$ cat config.mk
export PLATFORM = asap7
export DESIGN_NAME = prio_encoder_rr
export DESIGN_NICKNAME = d
export VERILOG_FILES = /design/src/rtl/prio_encoder_rr.sv
export SDC_FILE = /design/constraint.sdc
export NUM_CORES = 1
export LEC_CHECK = 0
export ABC_AREA = 1
export CORE_ASPECT_RATIO = 1.1
export CORE_MARGIN = 1.5
export CORE_UTILIZATION = 25
export CORNER = TC
export CTS_BUF_LIST = BUFx8_ASAP7_75t_R
export DETAILED_ROUTE_END_ITERATION = 16
export DONT_BUFFER_PORTS = 1
export PLACE_DENSITY_LB_ADDON = 0.12
export SKIP_CTS_REPAIR_TIMING = 1
export SYNTH_ARGS = -nofsm -noshare
export SYNTH_HDL_FRONTEND = slang
export SYNTH_SLANG_ARGS = --single-unit
$ cat constraint.sdc
# times in ps, capacitances in fF
create_clock -name clk -period 484 [get_ports clk]
set_input_delay 145.2 -clock clk [delete_from_list [all_inputs] [get_ports clk]]
set_output_delay 145.2 -clock clk [all_outputs]
set_load 1 [all_outputs]
$ cat src/rtl/prio_encoder_rr.sv
// prio_encoder_rr: registered N-to-log2(N) encoder, fixed or round-robin.
// Ports: clk, rst_n, i[N], rr_en, in_valid/in_ready -> y[W], hit, multi,
//        out_valid/out_ready. One output register, 1-cycle latency.
module prio_encoder_rr #(
  parameter int N = 8,
  parameter int W = $clog2(N)
) (
  input  logic         clk,
  input  logic         rst_n,
  input  logic [N-1:0] i,
  input  logic         rr_en,
  input  logic         in_valid,
  output logic         in_ready,
  output logic [W-1:0] y,
  output logic         hit,
  output logic         multi,
  output logic         out_valid,
  input  logic         out_ready
);

  localparam logic [W:0]   NW    = (W+1)'(N);
  localparam logic [W-1:0] LAST  = W'(N-1);
  localparam logic [W-1:0] ONE_W = W'(1);
  localparam logic [N-1:0] ONE_N = N'(1);

  logic [W-1:0] ptr;
  logic [W-1:0] ptr_nxt;
  logic [W-1:0] sel_fix;
  logic [W-1:0] sel_rr;
  logic [W-1:0] sel;
  logic [W:0]   idx;
  logic         hit_c;
  logic         multi_c;
  logic         acc;

  assign in_ready = !out_valid || out_ready;
  assign acc      = in_valid && in_ready;

  assign hit_c   = |i;
  // Clearing the lowest set bit leaves something iff 2+ bits were set.
  assign multi_c = (i & (i - ONE_N)) != '0;

  // Walk downward so the last overwrite is the lowest index.
  always_comb begin
    sel_fix = '0;
    for (int k = N-1; k >= 0; k--) begin
      if (i[k]) sel_fix = W'(k);
    end
  end

  // Same walk over the rotated order ptr, ptr+1, ... wrapping at N.
  always_comb begin
    sel_rr = '0;
    idx    = '0;
    for (int k = N-1; k >= 0; k--) begin
      idx = {1'b0, ptr} + (W+1)'(k);
      if (idx >= NW) idx = idx - NW;
      if (i[idx[W-1:0]]) sel_rr = idx[W-1:0];
    end
  end

  assign sel = rr_en ? sel_rr : sel_fix;

  always_comb begin
    ptr_nxt = ptr;
    if (acc && rr_en && hit_c) begin
      if (sel_rr == LAST) ptr_nxt = '0;
      else                ptr_nxt = sel_rr + ONE_W;
    end
  end

  always_ff @(posedge clk or negedge rst_n) begin
    if (!rst_n) begin
      ptr <= '0;
    end else begin
      ptr <= ptr_nxt;
    end
  end

  always_ff @(posedge clk or negedge rst_n) begin
    if (!rst_n) begin
      out_valid <= 1'b0;
      y         <= '0;
      hit       <= 1'b0;
      multi     <= 1'b0;
    end else if (acc) begin
      out_valid <= 1'b1;
      y         <= sel;
      hit       <= hit_c;
      multi     <= multi_c;
    end else if (out_ready) begin
      out_valid <= 1'b0;
    end
  end

endmodule

==> impl_results.md, run 1 <==
* Antenna viol nets, final at 0
* Seq cells post-synth at 9
* Crit start category: flop
* Final net count at 233
* Sequential cell area at 3.41 µm²
* F_max at 2530 MHz
* Worst slack, placed at 63.5 ps
* Wire per inst at 1.63 µm
* Yosys warns at 1
* Clock transition at path regs at 11 ps
* DRT Pass-1 Iters at 2
* # clock sinks at 9
* CTS buffer count at 3
* Worst path arrival time at 420 ps
* Initial detailed-routing violation count at 14
* Reg2Reg Launch Point: ptr[1]
* DP HPWL at 412 µm
* Vias per cell at 5.61
* Adder-Cell Fraction of Synth Area at 0%
* Vias at 1621
* Simple-gate share of the synthesized area at 30.0%
* Yosys cell types at 23
* Sequential element share of the synthesized area at 15.9%
* WP data required at 509 ps
* Area Overhead vs Synth at 12.5%
* Ant. Diodes at 0
* Multi-input logic area at 15.7 µm²
* Global-route wire length before repair at 768 µm
* Xor/xnor share of the synthesized area at 4.49%
* RSZ-0062 raised after global routing: no
* Die area at 150 µm²
* Worst setup margin at 89.1 ps
* Hold WC Path Type: flop to flop
* Compound-Gate Fraction of Synth Area at 39.1%
* Rows at 35
* Max Cap Violations at 0
* Die height at 12.7 µm
* Final Skew at 1.03 ps
* Status: complete, no violations
* Hold Crit Start: y[2]
* Final min period at 395 ps
* Final hold violation count at 0
* Number of standard cells after synthesis at 209
* Starting Density at 25.7%
* Crit path cell chain: XOR2x2, NOR2x1, OAI21x1, NAND2x1, AOI21x1, OAI21x1, NAND2x1, AOI21x1, OAI21x1, NAND2x1, AND2x2, OAI21x1
* # setup viols final at 0
* Worst rel slew slack at 67.2%
* Crit path kind: flop to flop
* Mapped Avg Cell Area at 0.102 µm²
* Largest family of logic cells by synthesized area: compound AO/OA/AOI/OAI gates
* Worst Setup End Kind: flop
* CP dominant cell by count: OAI21x1
* All-Layer GR Usage at 3.98%
* Input/output buffers at 0
* Slew Limit Fails at 0
* CTS HTree Levels at 1
* Most common cell after layout, fill and taps aside: INVx1
* Delay of the slowest critical-path stage at 97 ps
* Part of the cycle the worst path needs at 81.6%
* Commonest non-fill, non-tap cells in the layout: INVx1 (36), NOR2x1 (32), OAI21x1 (30)
* Worst setup path start: ptr[1]
* Io pins at 20
* Post-Route Setup TNS at 0 ps
* Clock Path Buffers at 2
* DRC Markers at 0
* Gpl congestion at 0.528
* Number of global-route vias before repair at 1562
* Die width at 11.8 µm
* CTS tree: done
* Worst skew pair latency at 42 ps
* Slowest-stage cell, CP: DFFASRHQNx1
* Clk root buf: BUFx8
* Worst-path fanout max at 10
* Total congestion overflow at 0
* Core area at 83.2 µm²
* Largest net degree at the start of global routing at 22
* Worst Tran Pin Value at 105 ps
* Synth Cell Area at 21.4 µm²
* Share of cells above drive strength 1 at 16.4%
* DRT Wirelength at 470 µm
* FILL cells at 428
-- worst paths after layout --
kind	depth (start not counted)	slack (ps)	to
setup / recovery	12	89	ptr[2]
hold / removal	1	56	y[2]
setup reg to reg	12	89	ptr[2]
hold reg to reg	1	56	y[2]
max in group asynchronous	0	393	ptr[0]
min in group asynchronous	0	79	y[0]
-- cells in the mapped netlist, drive strengths merged --
cell type   n  area share [%]
NOR2       32              13
AOI21      16             8.7
XNOR2       3             2.2
DFFASRHQN   9              16
AO21       25              10
XOR2        3             2.2
AND3        4             1.6
NAND2      20             8.4
OA211       1            0.54
OA21        4             1.9
TIEHI       1            0.20
INV        39             8.2
OR3         1            0.41
OAI21      30              16
OAI22       1            0.68
BUF         4             2.2
OR2         1            0.41
AOI22       1            0.68
AND2       14             6.0
-- per-layer routing --
layer  track usage (%)  vias up  wire (µm)
M7                   0        -          0
M6                   0        0          0
M5                1.56        0         28
M4               0.914       22         16
M3                8.34       46        234
M2                8.46      874        190
M1                   -      679          -
-- critical path: cells and delay by family (launching register included) --
family | cells | cell delay [ps]
AND/OR/NAND/NOR | 5 | 100
AO/OA/AOI/OAI | 6 | 103
flip-flops | 1 | 97
XOR/XNOR | 1 | 73
-- registers in the layout, indices dropped and copies added (netlist names) --
register   cells
multi          1
hit            1
out_valid      1
ptr            3
y              3
-- logic make-up (layout without fill, tap and decap cells) --
kind of cell / after synthesis / after routing
xor gates and xnor gates: 6 / 6
buffers and inverters: 43 / 45
DFF: 9 / 9
and+or+nand+nor: 72 / 72
other: 1 / 9
AOI/OAI and AO/OA: 78 / 78
-- metrics by stage --
stage | cell area [µm²] | hold slack [ps] | instances | util (%)
6_report | 24.1 | 56.2 | 289 | 29.0
5_1_grt | 24.1 | 59.0 | 289 | 29.0
4_1_cts | 24.1 | 57.1 | 289 | 29.0
3_5_place_dp | 23.5 | 56.7 | 285 | 28.3
3_3_place_gp | 23.5 | 56.6 | 285 | 28.3
2_1_floorplan | 21.8 | 54.8 | 217 | -
-- layout make-up --
class                      count  area share (%)
multi-input combinational    156            65.3
sequential                     9            14.2
tap                           70            8.47
inverter                      39            7.26
clock buffer                   3            2.18
tie                            9            1.63
timing repair buffer           2           0.726
clock inverter                 1           0.242
Power of run 1 is left out: the tool's default activity adds up to more than one toggle a clock period on the data nets, which glitch-free logic cannot reach.
==> inputs of run 2 (changes only) <==
==> constraint.sdc (replaced) <==
# times in ps, capacitances in fF
create_clock -name clk -period 315 [get_ports clk]
set_input_delay 94.5 -clock clk [delete_from_list [all_inputs] [get_ports clk]]
set_output_delay 94.5 -clock clk [all_outputs]
set_load 1 [all_outputs]
==> impl_results.md, run 2 (synthesis gave the netlist of run 1 again) <==
* Status: finished with violations
* Failing checks: setup timing
* # setup viols final at 6 (+6)
* Crit start category: flop
* CP dominant cell by count: OAI21x1
* Share of cells above drive strength 1 at 27.6% (+11 points)
* Hold WC Path Type: primary input to asynchronous set/reset pin
* Die width at 11.8 µm (unchanged)
* R2R depth at 13 (+1)
* Most common cell after layout, fill and taps aside: INVx1
* Top flop regs: ptr x3, y x3
* F_max at 2750 MHz (+8.7%)
* Die height at 12.7 µm (unchanged)
* WL M3 at 255 µm (+9.0%)
* CTS tree: done
* FILL cells at 425 (-0.70%)
* M4 WL at 20 µm (+25%)
* Clock Path Buffers at 2 (unchanged)
* Worst rel slew slack at 85.0% (+18 points)
* Commonest non-fill, non-tap cells in the layout: INVx1 (37), NOR2x1 (32), BUFx3 (32)
* RSZ-0062 raised after global routing: yes
* Initial detailed-routing violation count at 14 (unchanged)
* Worst Tran Pin Value at 48.0 ps (-57.0 ps)
* Hold slack at 28.3 ps (-27.9 ps)
* Core area at 83.2 µm² (unchanged)
* # clock sinks at 9 (unchanged)
* DRT Pass-1 Iters at 2 (unchanged)
* Input/output buffers at 0 (unchanged)
* Worst setup path start: ptr[0]
* Final Util at 32.9% (+3.9 points)
* DRC Markers at 0 (unchanged)
* DRT Wirelength at 489 µm (+4.0%)
* Starting Density at 25.7% (unchanged)
* Sum of buffers and inverters on the critical path at 2 (+2)
* Final Skew at 0.841 ps (-0.184 ps)
* Crit path kind: flop to flop
* Area Overhead vs Synth at 27.8%
* Final min period at 363 ps (-31.4 ps)
* Worst-path fanout max at 7 (-3)
* Final net count at 268 (+15%)
* Crit path cell chain: BUFx6f, XOR2x2, OAI21x1, AO21x1, AND2x4, INVx3, AOI21x1, OAI21x1, NAND2x1, NAND2x2, NAND2x1, AND2x2, OAI21x1
* Reg2Reg Launch Point: ptr[0]
* CTS HTree Levels at 1 (unchanged)
* Clock transition at path regs at 11 ps (about the same)
* WL M2 at 189 µm (-0.53%)
* Final hold violation count at 0 (unchanged)
* Total congestion overflow at 0 (unchanged)
* Top delay family on crit path: simple AND/OR/NAND/NOR gates
* Worst path arrival time at 388 ps (-32 ps)
* Slew Limit Fails at 0 (unchanged)
* Wire per inst at 1.51 µm (-7.2%)
* Delay of the slowest critical-path stage at 69 ps (-28 ps)
* Worst setup margin at -48.4 ps (-138 ps)
* R2R Path End: ptr[2]
* Max Cap Violations at 0 (unchanged)
* WP data required at 339 ps (-170 ps)
* DP HPWL at 428 µm (+3.9%)
* Reg-to-reg slack, setup at -48 ps (-138 ps)
* CP Depth at 13 (+1)
* Global-route wire length before repair at 801 µm (+4.3%)
* Slowest-stage cell, CP: DFFASRHQNx1
* Largest net degree at the start of global routing at 22 (unchanged)
* Vias per cell at 5.45 (-2.8%)
* Rows at 35 (unchanged)
* Antenna viol nets, final at 0 (unchanged)
* Worst skew pair latency at 42 ps (about the same)
* Vias at 1766 (+8.9%)
* Post-Layout Cell Count at 324 (+12%)
* Clk root buf: BUFx8
* Ant. Diodes at 0 (unchanged)
* Die area at 150 µm² (unchanged)
* Placed insts at 317 (+11%)
* Worst Setup End Kind: flop
* Number of global-route vias before repair at 1707 (+9.3%)
* Part of the cycle the worst path needs at 115% (+34 points)
* Io pins at 20 (unchanged)
* All-Layer GR Usage at 4.02% (+0.046 points)
* CTS buffer count at 3 (unchanged)
* Gpl congestion at 0.549 (+3.9%)
* Crit path to: ptr[2]
[run 2: cell types whose count changed in the layout (fill, tap and decap cells not counted), sizes merged]
| cell | before | now |
|---|---|---|
| BUF | 5 | 40 |
[run 2: worst register-to-register path: stages, from the launching register on]
cell and delay, ps:
DFFASRHQNx1 69, BUFx6f 29, XOR2x2 51, OAI21x1 22, AO21x1 29, AND2x4 25, INVx3 9, AOI21x1 10
OAI21x1 16, NAND2x1 15, NAND2x2 20, NAND2x1 15, AND2x2 25, OAI21x1 11
[run 2: per-layer routing]
metal / vias to the layer above / share of wire [%] / global-route usage, %
M1: 749 / - / -
M2: 954 / 39 / 8.80
M3: 44 / 52 / 8.62
M4: 19 / 4.1 / 0.995
M5: 0 / 4.7 / 0.998
M6: 0 / 0 / 0
M7: - / 0 / 0
[run 2: how the worst min path moves through the flow]
stage,to,depth (start not counted)
global placement,y[2],1
detailed placement,multi,1
global route,ptr[1],0
CTS,ptr[1],0
floorplan,y[2],1
finish,ptr[1],0
[run 2: through the flow]
step / TNS (ps) / worst slack (ps) / cell area [µm²]
after floorplan: -172 / -43.3 / 21.8
after global placement: -246 / -51.5 / 26.6
after detailed placement: -243 / -50.8 / 26.6
after CTS: -232 / -48.8 / 27.1
after global routing: -332 / -66.7 / 27.4
final: -233 / -48.4 / 27.4
[run 2: area by class of cell]
type | count | area [µm²] | area share [%]
multi-input combinational | 156 | 15.7 | 57.5
timing repair buffer | 37 | 3.46 | 12.6
sequential | 9 | 3.41 | 12.5
tap | 70 | 2.04 | 7.45
inverter | 39 | 1.76 | 6.44
clock buffer | 3 | 0.525 | 1.92
tie | 9 | 0.394 | 1.44
clock inverter | 1 | 0.0437 | 0.160
Power of run 2 is left out for the same reason.
==> inputs of run 3 (changes only) <==
--- a/config.mk
+++ b/config.mk
@@ -11,6 +11,7 @@
 export CORE_UTILIZATION = 25
 export CORNER = TC
 export CTS_BUF_LIST = BUFx8_ASAP7_75t_R
+export CTS_CLUSTER_DIAMETER = 20
 export DETAILED_ROUTE_END_ITERATION = 16
 export DONT_BUFFER_PORTS = 1
 export PLACE_DENSITY_LB_ADDON = 0.12
==> constraint.sdc (replaced) <==
# times in ps, capacitances in fF
create_clock -name clk -period 435 [get_ports clk]
set_input_delay 130.5 -clock clk [delete_from_list [all_inputs] [get_ports clk]]
set_output_delay 130.5 -clock clk [all_outputs]
set_load 1 [all_outputs]
==> impl_results.md, run 3 (synthesis gave the netlist of run 1 again) <==
* Status: complete, no violations
* Wire per inst at 1.58 µm (+4.6%)
* Final hold violation count at 0 (unchanged)
* Clock transition at path regs at 11 ps (about the same)
* Post-Route Setup TNS at 0 ps (+233 ps)
* Number of global-route vias before repair at 1578 (-7.6%)
* Delay of the slowest critical-path stage at 94 ps (+24 ps)
* Worst-path fanout max at 9 (+2)
* Vias at 1653 (-6.4%)
* Worst skew pair latency at 42 ps (about the same)
* Multi-input logic area at 15.7 µm² (unchanged)
* Ant. Diodes at 0 (unchanged)
* Die area at 150 µm² (unchanged)
* Most common cell after layout, fill and taps aside: INVx1
* Hold slack at 56.6 ps (+28.3 ps)
* Reg2Reg Launch Point: ptr[1]
* Worst Tran Pin Value at 93.9 ps (+45.9 ps)
* Clk root buf: BUFx8
* Worst path arrival time at 417 ps (+29 ps)
* Crit start category: flop
* # setup viols final at 0 (-6)
* Core area at 83.2 µm² (unchanged)
* DRT Wirelength at 458 µm (-6.3%)
* CTS HTree Levels at 1 (unchanged)
* Initial detailed-routing violation count at 17 (+3)
* Final net count at 234 (-13%)
* Largest net degree at the start of global routing at 22 (unchanged)
* F_max at 2550 MHz (-7.2%)
* WP data required at 460 ps (+121 ps)
* Antenna viol nets, final at 0 (unchanged)
* Final min period at 391 ps (+28.0 ps)
* Max Cap Violations at 0 (unchanged)
* Starting Density at 25.7% (unchanged)
* RSZ-0062 raised after global routing: no
* CTS tree: done
* DRT Pass-1 Iters at 3 (+1)
* Global-route wire length before repair at 758 µm (-5.4%)
* Crit path kind: flop to flop
* Slowest-stage cell, CP: DFFASRHQNx1
* Crit path cell chain: BUFx3, NOR2x1, XOR2x2, INVx1, AOI21x1, NOR2x1, OAI21x1, AOI21x1, OAI21x1, NAND2x1, NAND2x2, XNOR2x2, AOI21x1
* Worst Setup End Kind: flop
* CTS buffer count at 3 (unchanged)
* Slew Limit Fails at 0 (unchanged)
* Input/output buffers at 0 (unchanged)
* Crit path to: ptr[1]
* Io pins at 20 (unchanged)
* FILL cells at 444 (+4.5%)
* Top flop regs: ptr x3, y x3
* Die height at 12.7 µm (unchanged)
* Worst setup margin at 43.5 ps (+92.0 ps)
* Final Util at 29.1% (-3.8 points)
* Hold Crit Start: y[2]
* Die width at 11.8 µm (unchanged)
* R2R depth at 13 (unchanged)
* R2R Path End: ptr[1]
* Clock Path Buffers at 2 (unchanged)
* Area Overhead vs Synth at 13.1%
* DRC Markers at 0 (unchanged)
* Sequential cell area at 3.41 µm² (unchanged)
* # clock sinks at 9 (unchanged)
* CP dominant cell by count: AOI21x1
* Gpl congestion at 0.536 (-2.4%)
* Worst rel slew slack at 70.6% (-14 points)
* All-Layer GR Usage at 3.91% (-0.12 points)
* Final Skew at 1.19 ps (+0.346 ps)
* Reg-to-reg slack, setup at 44 ps (+92 ps)
* Worst setup path start: ptr[1]
* DP HPWL at 405 µm (-5.5%)
* Hold WC Path Type: flop to flop
* Rows at 35 (unchanged)
* Worst slack, placed at 27.5 ps (+78.2 ps)
* Part of the cycle the worst path needs at 90.0% (-25 points)
* Vias per cell at 5.70 (+4.6%)
* Share of cells above drive strength 1 at 16.4% (-11 points)
* Total congestion overflow at 0 (unchanged)
* Commonest non-fill, non-tap cells in the layout: INVx1 (37), NOR2x1 (32), OAI21x1 (30)
run 3: cell count changes in the layout (fill, tap and decap cells not counted):
| cell | change |
|---|---|
| BUFx2 | -1 |
| INVx2 | +1 |
| BUFx6f | -3 |
| BUFx3 | -30 |
| INVx3 | -1 |
run 3: final cells by class:
class                      instances  share of cell area [%]
sequential                         9                    14.1
multi-input combinational        156                    65.0
timing repair buffer               3                    1.32
tie                                9                    1.62
inverter                          39                    7.22
clock inverter                     1                   0.181
tap                               70                    8.42
clock buffer                       3                    2.17
run 3: routing by layer:
metal  wire length (µm)  track usage (%)
M3                  241             8.58
M4                   17            0.941
M7                    0                0
M2                  177             8.05
M6                    0                0
M5                   21             1.27
run 3: worst min path at each step:
| stage | endpoint | slack (ps) | cells after the start |
|---|---|---|---|
| 3_3_place_gp | y[2] | 57 | 1 |
| 4_1_cts | y[2] | 58 | 1 |
| 3_5_place_dp | multi | 57 | 1 |
| 6_report | y[2] | 57 | 1 |
| 2_1_floorplan | y[2] | 55 | 1 |
| 5_1_grt | y[2] | 60 | 1 |
run 3: worst max-delay path, delay by kind of cell (launching register included):
| family | cells | cell delay, ps |
|---|---|---|
| flops | 1 | 94 |
| xor+xnor | 2 | 82 |
| compound gates | 5 | 71 |
| simple gates | 4 | 66 |
| buf+inv | 2 | 57 |
run 3: metrics by stage:
stage / instance area (µm²) / instances
after global placement: 23.7 / 286
after detailed placement: 23.7 / 286
final: 24.2 / 290
after global routing: 24.2 / 290
after CTS: 24.2 / 290
after floorplan: 21.8 / 217
Power of run 3 is left out for the same reason.
